File: src/rtl/rf_pkg.sv
// Shared types and widths for the register-file write-back path.
package rf_pkg;

  localparam int unsigned REG_COUNT = 32;
  localparam int unsigned AW        = 5;
  localparam int unsigned DW        = 32;

  typedef enum logic [1:0] {
    CLEAR,
    RUN,
    DRAIN
  } wb_state_t;

  typedef struct packed {
    logic [AW-1:0] addr;
    logic [DW-1:0] data;
  } wb_entry_t;

endpackage

File: src/rtl/reg_writeback_ctrl_if.sv
// Result-write handshakes, clear control and register-file write port.
interface reg_writeback_ctrl_if;
  import rf_pkg::*;

  logic                 alu_valid;
  logic                 alu_ready;
  logic [AW-1:0]        alu_addr;
  logic [DW-1:0]        alu_data;
  logic                 ld_valid;
  logic                 ld_ready;
  logic [AW-1:0]        ld_addr;
  logic [DW-1:0]        ld_data;
  logic                 clr_req;
  logic                 clr_busy;
  logic                 wr_en;
  logic [AW-1:0]        wr_addr;
  logic [DW-1:0]        wr_data;
  logic [REG_COUNT-1:0] busy;
  logic [7:0]           drop_cnt;

  modport master (
    output alu_valid, alu_addr, alu_data, ld_valid, ld_addr, ld_data, clr_req,
    input  alu_ready, ld_ready, clr_busy, wr_en, wr_addr, wr_data, busy, drop_cnt
  );

  modport slave (
    input  alu_valid, alu_addr, alu_data, ld_valid, ld_addr, ld_data, clr_req,
    output alu_ready, ld_ready, clr_busy, wr_en, wr_addr, wr_data, busy, drop_cnt
  );

endinterface

File: src/rtl/wb_fifo.sv
// Write-queue FIFO: up to two pushes and one pop per cycle, with an
// occupancy-by-address vector so busy bits survive while a duplicate is queued.
module wb_fifo
  import rf_pkg::*;
#(
  parameter int unsigned DEPTH = 4
) (
  input  logic                              clk,
  input  logic                              rst_n,
  input  logic [1:0]                        i_push_n,
  input  wb_entry_t                         i_push0,
  input  wb_entry_t                         i_push1,
  input  logic                              i_pop,
  output logic [$clog2(DEPTH):0]            o_count,
  output wb_entry_t                         o_head_c,
  output logic [REG_COUNT-1:0]              o_occ_c
);

  localparam int unsigned PW = $clog2(DEPTH);
  localparam int unsigned CW = PW + 1;

  wb_entry_t       r_mem [DEPTH];
  logic [PW-1:0]   r_wr_ptr;
  logic [PW-1:0]   r_rd_ptr;
  logic [CW-1:0]   r_count;

  always_ff @(posedge clk) begin
    if (i_push_n != 2'd0) r_mem[r_wr_ptr] <= i_push0;
    if (i_push_n == 2'd2) r_mem[PW'(r_wr_ptr + PW'(1))] <= i_push1;
  end

  always_ff @(posedge clk or negedge rst_n) begin
    if (!rst_n) begin
      r_wr_ptr <= '0;
      r_rd_ptr <= '0;
      r_count  <= '0;
    end else begin
      r_wr_ptr <= PW'(r_wr_ptr + PW'(i_push_n));
      r_rd_ptr <= PW'(r_rd_ptr + PW'(i_pop));
      r_count  <= CW'(r_count + CW'(i_push_n) - CW'(i_pop));
    end
  end

  // Addresses of all live entries, head included.
  always_comb begin
    o_occ_c = '0;
    for (int unsigned i = 0; i < DEPTH; i++) begin
      if (CW'(i) < r_count) o_occ_c[r_mem[PW'(r_rd_ptr + PW'(i))].addr] = 1'b1;
    end
  end

  assign o_head_c = r_mem[r_rd_ptr];
  assign o_count  = r_count;

  a_no_overflow: assert property (@(posedge clk) disable iff (!rst_n)
    (32'(r_count) + 32'(i_push_n)) <= 32'(DEPTH));
  a_no_underflow: assert property (@(posedge clk) disable iff (!rst_n)
    i_pop |-> (r_count != '0));

endmodule

File: src/rtl/reg_writeback_ctrl.sv
// Register-file write initiator: queues ALU/load results, issues one write per
// cycle, zero-sweeps r1..r31 after reset or clear, and tracks pending writes.
module reg_writeback_ctrl
  import rf_pkg::*;
#(
  parameter int unsigned DEPTH = 4,
  parameter int unsigned DW    = rf_pkg::DW,
  parameter int unsigned AW    = rf_pkg::AW
) (
  input  logic                  elk,
  input  logic                  nrst,
  reg_writeback_ctrl_if.slave   bus
);

  localparam int unsigned CW = $clog2(DEPTH) + 1;

  wb_state_t            r_state, w_state_nxt;
  logic [AW-1:0]        r_idx, w_idx_nxt;
  logic                 r_wr_en, w_wr_en_nxt;
  logic [AW-1:0]        r_wr_addr, w_wr_addr_nxt;
  logic [DW-1:0]        r_wr_data, w_wr_data_nxt;
  logic [REG_COUNT-1:0] r_busy, w_busy_nxt;
  logic [7:0]           r_drop_cnt, w_drop_nxt;
  logic [8:0]           w_drop_sum;

  logic [CW-1:0]        w_count, w_free;
  wb_entry_t            w_head, w_ld_ent, w_alu_ent, w_push0;
  logic [1:0]           w_push_n;
  logic                 w_pop;
  logic [REG_COUNT-1:0] w_occ, w_set, w_clr;
  logic                 w_ld_ready, w_alu_ready;
  logic                 w_ld_acc, w_alu_acc, w_ld_push, w_alu_push;

  wb_fifo #(.DEPTH(DEPTH)) u_fifo (
    .clk      (elk),
    .rst_n    (nrst),
    .i_push_n (w_push_n),
    .i_push0  (w_push0),
    .i_push1  (w_alu_ent),
    .i_pop    (w_pop),
    .o_count  (w_count),
    .o_head_c (w_head),
    .o_occ_c  (w_occ)
  );

  assign w_free     = CW'(DEPTH) - w_count;
  assign w_pop      = (w_count != '0);
  assign w_ld_acc   = bus.ld_valid  & w_ld_ready;
  assign w_alu_acc  = bus.alu_valid & w_alu_ready;
  assign w_ld_push  = w_ld_acc  && (bus.ld_addr  != '0);
  assign w_alu_push = w_alu_acc && (bus.alu_addr != '0);

  // Load goes ahead of ALU when both are enqueued together.
  assign w_ld_ent.addr  = bus.ld_addr;
  assign w_ld_ent.data  = bus.ld_data;
  assign w_alu_ent.addr = bus.alu_addr;
  assign w_alu_ent.data = bus.alu_data;
  assign w_push0        = w_ld_push ? w_ld_ent : w_alu_ent;
  assign w_push_n       = 2'(w_ld_push) + 2'(w_alu_push);

  always_ff @(posedge elk or negedge nrst) begin
    if (!nrst) r_state <= CLEAR;
    else       r_state <= w_state_nxt;
  end

  always_comb begin
    w_state_nxt   = r_state;
    w_idx_nxt     = AW'(1);
    w_wr_en_nxt   = 1'b0;
    w_wr_addr_nxt = r_wr_addr;
    w_wr_data_nxt = r_wr_data;
    w_ld_ready    = 1'b0;
    w_alu_ready   = 1'b0;
    unique case (r_state)
      CLEAR: begin
        w_wr_en_nxt   = 1'b1;
        w_wr_addr_nxt = r_idx;
        w_wr_data_nxt = '0;
        w_idx_nxt     = r_idx + AW'(1);
        if (r_idx == AW'(REG_COUNT - 1)) w_state_nxt = RUN;
      end
      RUN: begin
        w_ld_ready  = (w_free >= CW'(1));
        w_alu_ready = (w_free >= CW'(2)) || ((w_free == CW'(1)) && !bus.ld_valid);
        if (bus.clr_req) w_state_nxt = DRAIN;
      end
      DRAIN: begin
        if (w_count == '0) w_state_nxt = CLEAR;
      end
      default: w_state_nxt = CLEAR;
    endcase
    if ((r_state != CLEAR) && w_pop) begin
      w_wr_en_nxt   = 1'b1;
      w_wr_addr_nxt = w_head.addr;
      w_wr_data_nxt = w_head.data;
    end
  end

  // Clear the just-written register unless it is still queued; a new set wins.
  always_comb begin
    w_set = '0;
    if (w_ld_push)  w_set = w_set | (REG_COUNT'(1) << bus.ld_addr);
    if (w_alu_push) w_set = w_set | (REG_COUNT'(1) << bus.alu_addr);
    w_clr = r_wr_en ? (REG_COUNT'(1) << r_wr_addr) : '0;
    if (r_state == CLEAR) w_busy_nxt = '0;
    else w_busy_nxt = ((r_busy & ~(w_clr & ~w_occ)) | w_set) & ~REG_COUNT'(1);
    w_drop_sum = 9'(r_drop_cnt) + 9'(w_ld_acc && !w_ld_push) + 9'(w_alu_acc && !w_alu_push);
    w_drop_nxt = (w_drop_sum > 9'd255) ? 8'hFF : w_drop_sum[7:0];
  end

  always_ff @(posedge elk or negedge nrst) begin
    if (!nrst) begin
      r_idx      <= AW'(1);
      r_wr_en    <= 1'b0;
      r_wr_addr  <= '0;
      r_wr_data  <= '0;
      r_busy     <= '0;
      r_drop_cnt <= '0;
    end else begin
      r_idx      <= w_idx_nxt;
      r_wr_en    <= w_wr_en_nxt;
      r_wr_addr  <= w_wr_addr_nxt;
      r_wr_data  <= w_wr_data_nxt;
      r_busy     <= w_busy_nxt;
      r_drop_cnt <= w_drop_nxt;
    end
  end

  assign bus.ld_ready  = w_ld_ready;
  assign bus.alu_ready = w_alu_ready;
  assign bus.clr_busy  = (r_state != RUN);
  assign bus.wr_en     = r_wr_en;
  assign bus.wr_addr   = r_wr_addr;
  assign bus.wr_data   = r_wr_data;
  assign bus.busy      = r_busy;
  assign bus.drop_cnt  = r_drop_cnt;

endmodule

File: src/flat_wrapper.sv
// flat-port wrapper written by rule: the top's interface ports become plain ports
module reg_writeback_ctrl_flat import rf_pkg::*;
#(
  parameter int unsigned DEPTH = 4,
  parameter int unsigned DW    = rf_pkg::DW,
  parameter int unsigned AW    = rf_pkg::AW
)
  (elk, nrst, bus_alu_valid, bus_alu_addr, bus_alu_data, bus_ld_valid, bus_ld_addr, bus_ld_data, bus_clr_req, bus_alu_ready, bus_ld_ready, bus_clr_busy, bus_wr_en, bus_wr_addr, bus_wr_data, bus_busy, bus_drop_cnt);
  reg_writeback_ctrl_if bus_i ();
  input  logic elk;
  input  logic nrst;
  input wire logic [$bits(bus_i.alu_valid)-1:0] bus_alu_valid;
  input wire logic [$bits(bus_i.alu_addr)-1:0] bus_alu_addr;
  input wire logic [$bits(bus_i.alu_data)-1:0] bus_alu_data;
  input wire logic [$bits(bus_i.ld_valid)-1:0] bus_ld_valid;
  input wire logic [$bits(bus_i.ld_addr)-1:0] bus_ld_addr;
  input wire logic [$bits(bus_i.ld_data)-1:0] bus_ld_data;
  input wire logic [$bits(bus_i.clr_req)-1:0] bus_clr_req;
  output wire logic [$bits(bus_i.alu_ready)-1:0] bus_alu_ready;
  output wire logic [$bits(bus_i.ld_ready)-1:0] bus_ld_ready;
  output wire logic [$bits(bus_i.clr_busy)-1:0] bus_clr_busy;
  output wire logic [$bits(bus_i.wr_en)-1:0] bus_wr_en;
  output wire logic [$bits(bus_i.wr_addr)-1:0] bus_wr_addr;
  output wire logic [$bits(bus_i.wr_data)-1:0] bus_wr_data;
  output wire logic [$bits(bus_i.busy)-1:0] bus_busy;
  output wire logic [$bits(bus_i.drop_cnt)-1:0] bus_drop_cnt;
  assign bus_i.alu_valid = bus_alu_valid;
  assign bus_i.alu_addr = bus_alu_addr;
  assign bus_i.alu_data = bus_alu_data;
  assign bus_i.ld_valid = bus_ld_valid;
  assign bus_i.ld_addr = bus_ld_addr;
  assign bus_i.ld_data = bus_ld_data;
  assign bus_i.clr_req = bus_clr_req;
  assign bus_alu_ready = bus_i.alu_ready;
  assign bus_ld_ready = bus_i.ld_ready;
  assign bus_clr_busy = bus_i.clr_busy;
  assign bus_wr_en = bus_i.wr_en;
  assign bus_wr_addr = bus_i.wr_addr;
  assign bus_wr_data = bus_i.wr_data;
  assign bus_busy = bus_i.busy;
  assign bus_drop_cnt = bus_i.drop_cnt;
  reg_writeback_ctrl #(.DEPTH(DEPTH), .DW(DW), .AW(AW)) u_core (.elk(elk), .nrst(nrst), .bus(bus_i));
endmodule
File: config.mk
export PLATFORM = asap7
export DESIGN_NAME = reg_writeback_ctrl_flat
export DESIGN_NICKNAME = d
export VERILOG_FILES = /design/src/rtl/rf_pkg.sv /design/src/rtl/reg_writeback_ctrl_if.sv /design/src/rtl/wb_fifo.sv /design/src/rtl/reg_writeback_ctrl.sv /design/src/flat_wrapper.sv
export SDC_FILE = /design/constraint.sdc
export NUM_CORES = 1
export LEC_CHECK = 0
export BUFFER_PORTS_ARGS = -buffer_cell BUFx2_ASAP7_75t_R
export CAP_MARGIN = 25
export CORE_ASPECT_RATIO = 0.6
export CORE_MARGIN = 0.5
export CORE_UTILIZATION = 30
export CORNER = TC
export CTS_BUF_LIST = BUFx4_ASAP7_75t_R
export DETAILED_ROUTE_END_ITERATION = 10
export PLACE_DENSITY_LB_ADDON = 0.05
export SYNTH_ARGS = -nofsm -noshare
export SYNTH_HDL_FRONTEND = slang
export SYNTH_SLANG_ARGS = --single-unit
File: constraint.sdc
# times in ps, capacitances in fF
create_clock -name elk -period 540 [get_ports elk]
set_clock_uncertainty 10 [all_clocks]
set_input_delay 54 -clock elk [delete_from_list [all_inputs] [get_ports elk]]
set_output_delay 54 -clock elk [all_outputs]
set_load 10 [all_outputs]
Word-level counts from Yosys, hierarchy flattened
Memories as Yosys holds them, arrays and structs flattened. Cells that the tools add are included.

Add/subtract/negate cells: 13. $lt $le $gt $ge: 15. Equality and inequality tests: 9. Shift operators: 3. Muxes and demuxes: 35. Bitwise operators: 11. Reductions and logical operators: 23.

Operator list (count): 32-bit two-way mux (10); 32-bit OR (5); 1-bit by 5-bit << shifter with 32-bit output (first input constant) (3); 32-bit AND (2); 32-bit inverter (2); 37-bit two-way mux (1); 5-bit by 6-bit < comparator with 1-bit output (second input constant) (4); 1-bit demux with 5-bit select (4); 5-bit by 1-bit greater-or-equal comparator with 1-bit output (second input constant) (4); 5-bit two-way mux (3); 1-bit two-way mux (12); 1-bit logical AND (10); 5-bit nonzero test (2); 8-bit by 1-bit adder with 9-bit output (1); 9-bit by 1-bit adder with 9-bit output (1); 9-bit by 8-bit > comparator with 1-bit output (second input constant) (1); 8-bit two-way mux (1); 1-bit by 3-bit < comparator with 1-bit output (first input constant) (2); 2-bit by 3-bit < comparator with 1-bit output (first input constant) (2); 2-bit two-way mux (3); 2-bit by 1-bit inequality test with 1-bit output (second input constant) (3); 2-bit case mux with 3 select lines (1); 2-bit nonzero test (3); 5-bit by 1-bit adder with 5-bit output (second input constant) (1); 22 further kinds (28).

Register bits: 92. RAM bits: 148. Word-level logic and storage cells: 120. Memories kept: 1.

Memories: u_core.u_fifo.r_mem (words 4, bits a word 37, read ports 4, clocked after memory_dff 0, wr ports 2, RTL line wb_fifo.sv:22) `wb_entry_t r_mem [DEPTH];`.

Depth between registers and ports, before layout
Gate-level depths: netlist of the first run. An unclocked memory read counts as a cell.

Word-level depth: 18. Mapped depth: 14.

By module
From an unflattened synthesis of the first run, not the netlist that was laid out.

Cells, all modules: 1919. Area total of the unflattened synthesis: 235.132 µm².

By module, submodules not included: wb_fifo (instances 1, cells each 1300, area each 157.960 µm², seq. area each 45.810 µm²); reg_writeback_ctrl (instances 1, cells each 619, area each 77.172 µm², seq. area each 31.843 µm²).

Worst setup path before layout of the first run
Ideal clock, no wire load.

Path kind: register to register. Start point: register u_core.u_fifo.r_count[0] (netlist: u_core.u_fifo.o_count[0]). End point: register u_core.r_drop_cnt[2] (netlist: u_core.bus.drop_cnt[2]). Arrival time: 478.6 ps. Slack: 32.3 ps. Stages on the path, launching flop included: 14. Clock period less this slack: 507.7 ps. Path through: DFFASRHQNx1 -> BUFx3 -> NAND2x1 -> OA211x2 -> BUFx3 -> AND2x2 -> AND4x1 -> FAx1 -> OR3x1 -> OR2x2 -> OR3x1 -> INVx1 -> AND3x1 -> AO21x1.

RTL lines: from (decl) (RTL line wb_fifo.sv:25) `logic [CW-1:0] r_count;`; from (signal assigned) (RTL line wb_fifo.sv:40) `r_count <= CW'(r_count + CW'(i_push_n) - CW'(i_pop));`; 3-bit subtractor (*) (RTL line reg_writeback_ctrl.sv:46) `assign w_free = CW'(DEPTH) - w_count;`; 3-bit by 1-bit greater-or-equal comparator with 1-bit output (*) (RTL line reg_writeback_ctrl.sv:83) `w_ld_ready = (w_free >= CW'(1));`; 1-bit two-way mux (*) (RTL line reg_writeback_ctrl.sv:74) `unique case (r_state)`; net bus_ld_ready (RTL line flat_wrapper.sv:20) `output wire logic [$bits(bus_i.ld_ready)-1:0] bus_ld_ready;`; 1-bit AND (*) (RTL line reg_writeback_ctrl.sv:48) `assign w_ld_acc = bus.ld_valid & w_ld_ready;`; 1-bit logical AND (RTL line reg_writeback_ctrl.sv:50) `assign w_ld_push = w_ld_acc && (bus.ld_addr != '0);`; 1-bit logical NOT (RTL line reg_writeback_ctrl.sv:107) `w_drop_sum = 9'(r_drop_cnt) + 9'(w_ld_acc && !w_ld_push) + 9'(w_alu_acc && !w_alu_push);`; 1-bit logical AND (*) (RTL line reg_writeback_ctrl.sv:107); 8-bit by 1-bit adder with 9-bit output (*) (RTL line reg_writeback_ctrl.sv:107); 9-bit by 1-bit adder with 9-bit output (*) (RTL line reg_writeback_ctrl.sv:107); 9-bit by 8-bit > comparator with 1-bit output (RTL line reg_writeback_ctrl.sv:108) `w_drop_nxt = (w_drop_sum > 9'd255) ? 8'hFF : w_drop_sum[7:0];`; 8-bit two-way mux (*) (RTL line reg_writeback_ctrl.sv:108); net u_core.w_drop_nxt[2] (RTL line reg_writeback_ctrl.sv:23) `logic [7:0] r_drop_cnt, w_drop_nxt;`; to (signal assigned) (RTL line reg_writeback_ctrl.sv:125) `r_drop_cnt <= w_drop_nxt;`; to (decl) (RTL line reg_writeback_ctrl.sv:23).

Mark *: on every way through the listed nets, which the timed path passes. The rest lies on a longest branch. A chain may end at the register's enable or synchronous reset.

==> impl_metrics.yaml, run 1 <==
status:
  status: "finished clean"
synth:
  synthTopCellsByArea: "DFFHQNx1, DFFASRHQNx1, OA21x2"
  synth_comb_area_leader: "compound AO/OA/AOI/OAI gates"
  synth_xor_xnor_area_share: 0.007147
  synth_area_leader_cell: "DFFHQNx1"
  synth_compound_area_frac: 0.3243
  synth.most_common_cell: "INVx1"
  async_flop_share: 0.3808
  synth_fa_ha_area_frac: 0.001819
  ys_warn_count: 1
  ys_seq_area_frac: 0.3460
  synth_seq_cells: 239
  synthSimpleGateAreaFrac: 0.2277
  yosys-top-cells-count: "INVx1, OA21x2, NAND2x1"
  ys_types: 48
  synth_cells: 1718
  synthFlopType: "DFFHQNx1"
  synth.top_cell.area_share: 0.1923
  synth.cell_area_sq_um: 224.4
  syn_area_per_cell_sq_um: 0.1306
placement:
  io_buffer_count: 158
  dp_hpwl_microns: 5308
  gp_congestion: 0.6077
  dp.cells: 2057
clocking:
  cts_made_buffers: 44
  root_buffer: "BUFx4"
  insertion_delay_ps: 105
  htreeDepth: 2
  clk_pin_slew_ps: 20
  clock_path_buffers: 3
  clock_sinks: 239
  cts_tree: "built"
timing:
  max_freq_ghz: 1.964
  worst_pin_slew_ps: 301.1
  min_period_ps: 509.1
  finalMaxSlewViolations: 0
  hold_viol: 0
  grt_setup_unrepaired: "no"
  tns_ps: 0
  setup_viol: 0
  whs_ps: 9.390
  fin_crit_sh: 0.9427
  slew-limit-headroom: 0.05904
pwr:
  power_w: 0.003196
  ir_drop_v: 0.003275
  power-per-cell-area_mw_per_mm2: 12110
  total_leakage_power_nw: 222.3
floorplanning:
  die_h_microns: 22.19
  die_width_microns: 36.31
  rows: 78
  core_area_sq_um: 742.6
  die_area_sq_um: 805.5
  start_util: 0.3022
  io_pins: 160
detailed_routing:
  dr.pass1.iters: 4
  drc_errors: 0
  vias_per_cell: 8.456
  wl_per_cell_microns: 3.336
  wirelength_microns: 7910
  vias: 20050
  ant_nets: 0
  drtIter0Drc: 540
global_routing:
  grt_pass1_vias: 17010
  grt_usage: 0.1148
  grt_overflow: 0
  grt_pass1_wl_microns: 11000
  grt_max_degree: 130
layout:
  area_growth_pct: 17.61
  drive_gt1_frac: 0.4869
  nNetsFinal: 2221
  final_cells: 2371
  num_antenna_cells: 0
critical_path:
  path_class: "flip-flop to flip-flop"
  cpPeakStageDelay_ps: 69
  worst_path_max_delay_cell: "OR4x1"
  worstPathRequired_ps: 617
  startpoint_type: "flip-flop"
  critical_path.max_fanout: 36
  cp_cell_sequence: "BUFx3, OR4x1, NAND3x2, INVx3, FAx1, INVx1, NAND2x1, BUFx3, OA21x2"
  cp.arrival_ps: 586
  r2r_slack_ps: 31
  end_kind: "flip-flop"
  cpMostUsedCell: "BUFx3"
run:
  maxCapViolCount: 0
worst_hold_path:
  hold_path_class: "primary input to flip-flop"
[placed cells by master, fill, tap and decap left out, types with 8 or more instances in the layout]
cell | Yosys | routed
AND2x2 | 57 | 57
AND3x1 | 74 | 74
AND4x1 | 34 | 34
AND5x1 | 19 | 19
AO211x2 | 34 | 34
AO21x1 | 19 | 19
AO221x1 | 11 | 11
AO222x2 | 76 | 76
AO31x2 | 10 | 10
AO32x1 | 33 | 33
AOI211x1 | 12 | 12
AOI22x1 | 8 | 8
BUFx2 | 122 | 388
BUFx3 | 10 | 27
BUFx4 | 0 | 75
BUFx6f | 7 | 10
DFFASRHQNx1 | 91 | 91
DFFHQNx1 | 148 | 148
INVx1 | 214 | 212
NAND2x1 | 171 | 171
NOR2x1 | 12 | 12
OA211x2 | 148 | 148
OA21x2 | 183 | 183
OAI21x1 | 8 | 8
OR2x2 | 10 | 10
OR3x1 | 127 | 127
OR4x1 | 17 | 17
OR5x1 | 21 | 21
TIEHIx1 | 1 | 91
XNOR2x2 | 8 | 8
[stage by stage]
stage / util / instance area, sq um / worst slack (ps)
6_report: 0.3554 / 263.9 / 30.95
5_1_grt: 0.3554 / 263.9 / 15.07
4_1_cts: 0.3531 / 262.2 / 48.31
3_5_place_dp: 0.3210 / 238.4 / 52.50
3_3_place_gp: 0.3210 / 238.4 / 59.32
2_1_floorplan: - / 228.3 / 32.35
[final timing paths]
path                                                             end                          startpoint  cells after the start
worst max-delay path            u_core.u_fifo.r_mem[1][10]$_DFFE_PP_  u_core.u_fifo.o_count[1]$_DFF_PN0_                      9
worst min-delay path             u_core.u_fifo.r_mem[1][7]$_DFFE_PP_                     bus_alu_data[7]                      4
worst max register to register  u_core.u_fifo.r_mem[1][10]$_DFFE_PP_  u_core.u_fifo.o_count[1]$_DFF_PN0_                      9
worst min register to register     u_core.bus.wr_addr[2]$_DFFE_PN0P_           u_core.r_idx[2]$_DFF_PN0_                      1
max in group asynchronous         u_core.bus.wr_data[23]$_DFFE_PN0P_                                nrst                      7
min in group asynchronous                  u_core.r_idx[0]$_DFF_PN1_                                nrst                      6
[report_power, final]
| group | internal (W) | total [W] | switching (W) |
|---|---|---|---|
| combinational | 0.000774 | 0.00184 | 0.00106 |
| sequential | 0.000755 | 0.000897 | 0.000142 |
| clock | 0.000248 | 0.000460 | 0.000212 |
[what timing repair did]
item | 4_1_cts | 5_1_grt
hold endpoints to repair | 199 | 29
hold buffers | 215 | 17
setup buffers | 0 | 0
[cells by family (layout without fill, tap and decap cells)]
| family | Yosys count | in the layout |
|---|---|---|
| DFF | 239 | 239 |
| buffers and inverters | 360 | 727 |
| xor gates and xnor gates | 10 | 10 |
| AOI/OAI and AO/OA | 553 | 553 |
| other | 2 | 92 |
| adders and majority gates | 2 | 2 |
| and+or+nand+nor | 552 | 552 |
[critical path: cells and delay by family (launching register included)]
| family | cells | cell delay, ps |
|---|---|---|
| compound gates | 1 | 44 |
| fa+ha+maj | 1 | 56 |
| flops | 1 | 65 |
| buf+inv | 4 | 158 |
| simple gates | 3 | 133 |
[sequential cells by signal, summed over array words and instances, names as in the netlist]
signal	count
u_core.bus.busy	31
u_core.bus.drop_cnt	8
u_core.bus.wr_addr	5
u_core.bus.wr_data	32
u_core.bus.wr_en	1
u_core.r_idx	5
u_core.r_state	2
u_core.u_fifo.o_count	3
u_core.u_fifo.r_mem	148
u_core.u_fifo.r_rd_ptr	2
u_core.u_fifo.r_wr_ptr	2
[metal layers]
layer | GRT usage | up-vias | routed length [microns]
M3 | 0.1871 | 1462 | 3130
M7 | 0 | - | 0
M6 | 0 | 0 | 0
M2 | 0.3123 | 11240 | 3622
M5 | 0.01870 | 0 | 174
M4 | 0.04971 | 240 | 982
M1 | - | 7105 | -
[cell type report]
class	instances	area [sq um]
tie	92	4.024
fill	3752	478.7
inverter	218	9.681
sequential	239	77.65
timing repair buffer	428	32.92
multi-input combinational	1117	125.9
clock buffer	75	7.655
clock inverter	6	0.3937
tap	196	5.715
(Power assumes the default switching activity.)
==> run 2, diff against run 1 <==
--- a/config.mk
+++ b/config.mk
@@ -6,7 +6,6 @@
 export NUM_CORES = 1
 export LEC_CHECK = 0
 export BUFFER_PORTS_ARGS = -buffer_cell BUFx2_ASAP7_75t_R
-export CAP_MARGIN = 25
 export CORE_ASPECT_RATIO = 0.6
 export CORE_MARGIN = 0.5
 export CORE_UTILIZATION = 30
@@ -14,6 +13,7 @@
 export CTS_BUF_LIST = BUFx4_ASAP7_75t_R
 export DETAILED_ROUTE_END_ITERATION = 10
 export PLACE_DENSITY_LB_ADDON = 0.05
+export REMOVE_ABC_BUFFERS = 1
 export SYNTH_ARGS = -nofsm -noshare
 export SYNTH_HDL_FRONTEND = slang
 export SYNTH_SLANG_ARGS = --single-unit
==> run 2 against run 1 <==
  * Final cell count hardly changed
  * Sequential power barely moved
  * Sequential cell count is the same
  * Critical endpoint is now u_core.u_fifo.r_mem[1][32]$_DFFE_PP_
  * Critical path depth increased by 1
  * Clock power is 2% higher
  * Die area did not move
  * First-iteration DRC count grew 0.93%
==> impl_metrics.yaml, run 2 (same netlist as run 1, synthesis figures left out) <==
layout:
  seqCellArea_sq_um: 77.65
  multi_input_area_sq_um: 125.9
  fillers: 3797
  largest_register: "u_core.u_fifo.r_mem"
  largest_reg_flops: 148
  num_antenna_cells: 0
  stdcell_area_sq_um: 263.3
  final_util: 0.3545
  drive_gt1_frac: 0.4864
  mostFrequentLayoutCells: "BUFx2, INVx1, OA21x2"
  layout_commonest_cell: "BUFx2"
  final_cells: 2369
  nNetsFinal: 2217
  area_growth_pct: 17.33
critical_path:
  endpoint: "u_core.u_fifo.r_mem[1][32]$_DFFE_PP_"
  r2r_slack_ps: 27
  startpoint_type: "flip-flop"
  rr_endpoint: "u_core.u_fifo.r_mem[1][32]$_DFFE_PP_"
  path_class: "flip-flop to flip-flop"
  critical_path.max_fanout: 69
  worstPathRequired_ps: 614
  crit_path_start: "u_core.u_fifo.o_count[2]$_DFF_PN0_"
  cp.arrival_ps: 587
  reg2reg_depth: 10
  end_kind: "flip-flop"
  r2r_start: "u_core.u_fifo.o_count[2]$_DFF_PN0_"
placement:
  dp_hpwl_microns: 5176
  dp.cells: 2056
  gp_congestion: 0.6145
  io_buffer_count: 158
  placed_cell_area_sq_um: 238.2
pwr:
  ir_drop_v: 0.003222
  p_int_w: 0.001777
  netSwitchingFraction: 0.4443
  power_w: 0.003197
  seq_power_share: 0.280
  power-per-cell-area_mw_per_mm2: 12140
  net-switching-power_w: 0.001421
  total_leakage_power_nw: 221.1
  clkPwrFrac: 0.147
  p_comb_frac: 0.573
worst_hold_path:
  hold_path_class: "primary input to flip-flop"
  hp-start: "bus_ld_addr[0]"
detailed_routing:
  dr.pass1.iters: 4
  drc_errors: 0
  wirelength_microns: 7889
  vias_per_cell: 8.443
  vias: 20000
  ant_nets: 0
  wl_per_cell_microns: 3.330
  drtIter0Drc: 545
timing:
  grt_setup_unrepaired: "no"
  min_period_ps: 512.7
  worst_pin_slew_ps: 204.5
  slew-limit-headroom: 0.3609
  finalMaxSlewViolations: 0
  max_freq_ghz: 1.950
  setup_viol: 0
  hold_viol: 0
  fin_crit_sh: 0.9495
global_routing:
  grt_usage: 0.1151
  grt_max_degree: 95
  grt_overflow: 0
  grt_pass1_vias: 17040
  grt_pass1_wl_microns: 11040
run:
  maxCapViolCount: 0
floorplanning:
  start_util: 0.3022
  core_area_sq_um: 742.6
  rows: 78
  die_area_sq_um: 805.5
  io_pins: 160
  die_width_microns: 36.31
  die_h_microns: 22.19
clocking:
  clock_path_buffers: 3
  cts_made_buffers: 45
  clk_pin_slew_ps: 19
  insertion_delay_ps: 105
  cts_tree: "built"
  root_buffer: "BUFx4"
  clock_sinks: 239
  cts_resized: 0
  htreeDepth: 2
status:
  status: "finished clean"
## run 2: critical path: stages, from the launching register on
cell and delay, ps:
DFFASRHQNx1 67, INVx3 26, OR4x1 72, NAND3x2 38, INVx3 23, FAx1 45, INVx1 37, NAND2x1 26
BUFx6f 51, AOI211x1 34, AOI21x1 19
## run 2: worst min-delay path by stage
stage,endpoint,slack (ps),depth (start not counted)
floorplan,u_core.r_idx[0]$_DFF_PN1_,17,0
global placement,u_core.bus.wr_addr[2]$_DFFE_PN0P_,53,1
detailed placement,u_core.bus.wr_addr[2]$_DFFE_PN0P_,54,1
CTS,u_core.u_fifo.r_mem[1][14]$_DFFE_PP_,0.2,4
global route,u_core.u_fifo.r_mem[1][0]$_DFFE_PP_,0.04,4
finish,u_core.u_fifo.r_mem[1][32]$_DFFE_PP_,10,4
## run 2: power groups by stage
stage / Combinational, W / Clock [W] / Sequential (W)
final: 0.00183 / 0.000470 / 0.000895
after global routing: 0.00190 / 0.000502 / 0.000906
after CTS: 0.00180 / 0.000478 / 0.000895
after detailed placement: 0.00173 / 0 / 0.000911
after global placement: 0.00174 / 0 / 0.000913
after floorplan: 0.00137 / 0 / 0.000959
## run 2: timing repair
item / CTS / global route
hold buffers: 211 / 13
endpoints found under the setup margin: 0 / 1
hold endpoints to repair: 197 / 23
setup buffers: 0 / 5
## run 2: through the flow
step	setup TNS [ps]	hold WS, ps	setup slack (ps)
floorplan	-42528	17.33	-791.2
global placement	0	53.02	52.35
detailed placement	0	54.30	44.05
CTS	0	0.1816	40.50
global route	0	0.03782	8.858
finish	0	9.891	27.29
## run 2: layer usage
metal / wire (microns) / global-route usage / up-vias
M5: 166 / 0.01789 / 6
M1: - / - / 7099
M6: 1 / 0 / 0
M2: 3531 / 0.3058 / 11230
M3: 3191 / 0.1922 / 1452
M4: 997 / 0.05243 / 211
M7: 0 / 0 / -
## run 2: layout make-up
class	count	area share
tie cells	92	0.01528
multi-input cells	1117	0.4781
clock buffers	76	0.02946
clock inverters	8	0.002104
well taps	196	0.02171
repair buffers	423	0.1217
flip-flops and latches	239	0.2949
inverters	218	0.03677
==> run 3, diff against run 2 <==
--- a/config.mk
+++ b/config.mk
@@ -16,4 +16,6 @@
 export REMOVE_ABC_BUFFERS = 1
 export SYNTH_ARGS = -nofsm -noshare
 export SYNTH_HDL_FRONTEND = slang
+export SYNTH_HIERARCHICAL = 1
+export SYNTH_MINIMUM_KEEP_SIZE = 0
 export SYNTH_SLANG_ARGS = --single-unit
==> run 3 against run 2 <==
  * Routed wire length shrank 3.6%
  * Setup slack got worse by 15 ps
  * First-iteration DRC count down 12%
  * Core utilization down 0.96 points
  * Die area is 4.4% higher
  * Final cell count is 5.4% higher
  * Sequential share of layout area decreased by 0.56 points
  * Combinational power increased by 9%
  * Largest cell class unchanged
  * Highest routed layer is now M5
==> impl_metrics.yaml, run 3 <==
layout:
  multi_input_area_sq_um: 137.0
  largest_register: "u_core/u_fifo/r_mem"
  area_growth_pct: 14.35
  stdcell_area_sq_um: 268.4
  mostFrequentLayoutCells: "BUFx2, AND2x2, AO21x1"
  num_antenna_cells: 0
  fillers: 3990
  nNetsFinal: 2343
  drive_gt1_frac: 0.4157
  seqCellArea_sq_um: 77.65
  largest_reg_flops: 148
  layout_commonest_cell: "BUFx2"
synth:
  synth_cells: 1914
  syn_area_per_cell_sq_um: 0.1226
  synth.cell_area_sq_um: 234.7
  ys_warn_count: 34
detailed_routing:
  drtIter0Drc: 477
  wirelength_microns: 7608
  wl_per_cell_microns: 3.048
  vias: 19860
  drc_errors: 0
  vias_per_cell: 7.956
  ant_nets: 0
  dr.pass1.iters: 6
global_routing:
  grt_overflow: 0
  grt_usage: 0.1055
  grt_max_degree: 98
  grt_pass1_vias: 17380
  grt_pass1_wl_microns: 10800
floorplanning:
  io_pins: 160
  core_area_sq_um: 778.0
  rows: 80
  start_util: 0.3016
  die_width_microns: 37.11
  die_area_sq_um: 841.0
  die_h_microns: 22.66
clocking:
  root_buffer: "BUFx4"
  clock_sinks: 239
  clk_pin_slew_ps: 21
  htreeDepth: 2
  insertion_delay_ps: 105
  cts_made_buffers: 44
  cts_tree: "built"
  clock_path_buffers: 3
  cts_resized: 0
placement:
  io_buffer_count: 158
  placed_cell_area_sq_um: 249.3
  dp_hpwl_microns: 5021
  gp_congestion: 0.6015
timing:
  setup_viol: 0
  fin_crit_sh: 0.9773
  grt_setup_unrepaired: "no"
  slew-limit-headroom: 0.08381
  finalMaxSlewViolations: 0
  tns_ps: 0
  worst_pin_slew_ps: 293.2
  hold_viol: 0
  max_freq_ghz: 1.895
  min_period_ps: 527.7
critical_path:
  cp.arrival_ps: 607
  path_class: "flip-flop to flip-flop"
  critical_path.max_fanout: 53
  startpoint_type: "flip-flop"
  end_kind: "flip-flop"
  worstPathRequired_ps: 620
pwr:
  power-per-cell-area_mw_per_mm2: 12730
  ir_drop_v: 0.004036
  power_w: 0.003416
  total_leakage_power_nw: 230.1
worst_hold_path:
  hold_path_class: "primary input to flip-flop"
status:
  status: "finished clean"
run:
  maxCapViolCount: 0
run 3: cell type report:
| cell class | count | area share |
|---|---|---|
| clock buffers | 69 | 0.02624 |
| clock inverters | 10 | 0.002445 |
| inverters | 181 | 0.02972 |
| multi-input cells | 1343 | 0.5105 |
| flip-flops and latches | 239 | 0.2894 |
| well taps | 201 | 0.02184 |
| tie cells | 92 | 0.01500 |
| repair buffers | 361 | 0.1049 |
run 3: worst max-delay path: stages (launching register included):
cell and delay (ps):
DFFASRHQNx1 72, INVx1 23, OR2x2 25, OA211x2 35, AND2x4 26, AND3x1 33
XNOR2x2 49, OA211x2 41, BUFx10 31, OA211x2 66, INVx1 10, OA21x2 21
BUFx2 18
run 3: final timing paths:
| path | from | to | slack (ps) | cells after the start |
|---|---|---|---|---|
| hold / removal | bus_alu_addr[4] | u_core/bus.busy[17]$_DFF_PN0_ | 10 | 3 |
| setup reg to reg | u_core/u_fifo/o_count[0]$_DFF_PN0_ | u_core/u_fifo/r_mem[0][17]$_DFFE_PP_ | 12 | 12 |
| min in group asynchronous | nrst | u_core/r_idx[3]$_DFF_PN0_ | 12 | 5 |
| max in group asynchronous | nrst | u_core/bus.wr_data[23]$_DFFE_PN0P_ | 423 | 6 |
| hold reg to reg | u_core/r_idx[4]$_DFF_PN0_ | u_core/bus.wr_addr[4]$_DFFE_PN0P_ | 50 | 1 |
| setup / recovery | u_core/u_fifo/o_count[0]$_DFF_PN0_ | u_core/u_fifo/r_mem[0][17]$_DFFE_PP_ | 12 | 12 |
run 3: through the flow:
stage	hold slack (ps)	util	cells	setup WS, ps
CTS	0.04888	0.3420	2465	17.65
finish	9.861	0.3449	2496	12.26
global placement	54.04	0.3204	2261	48.52
floorplan	17.33	-	1855	-429.2
detailed placement	54.94	0.3204	2261	42.26
global route	0.2807	0.3449	2496	6.550
run 3: report_power, final:
group	internal [W]	total, W	switching [W]	leakage (nW)
clock	0.000231	0.000449	0.000218	8.88
combinational	0.000872	0.00199	0.00112	174
sequential	0.000801	0.000973	0.000172	46.8
total	0.00190	0.00342	0.00151	230
run 3: routing by layer:
layer | GRT usage | wire [microns] | vias up
M1 | - | - | 7294
M2 | 0.2845 | 3579 | 11170
M3 | 0.1794 | 3145 | 1170
M4 | 0.03983 | 738 | 225
M5 | 0.01573 | 145 | 0
M6 | 0 | 0 | 0
M7 | 0 | 0 | -
run 3: timing repair:
action                                  in CTS  in global routing
setup buffers                                0                  2
endpoints found under the setup margin       0                  7
endpoints found under the hold margin      177                 27
hold buffers                               125                 29
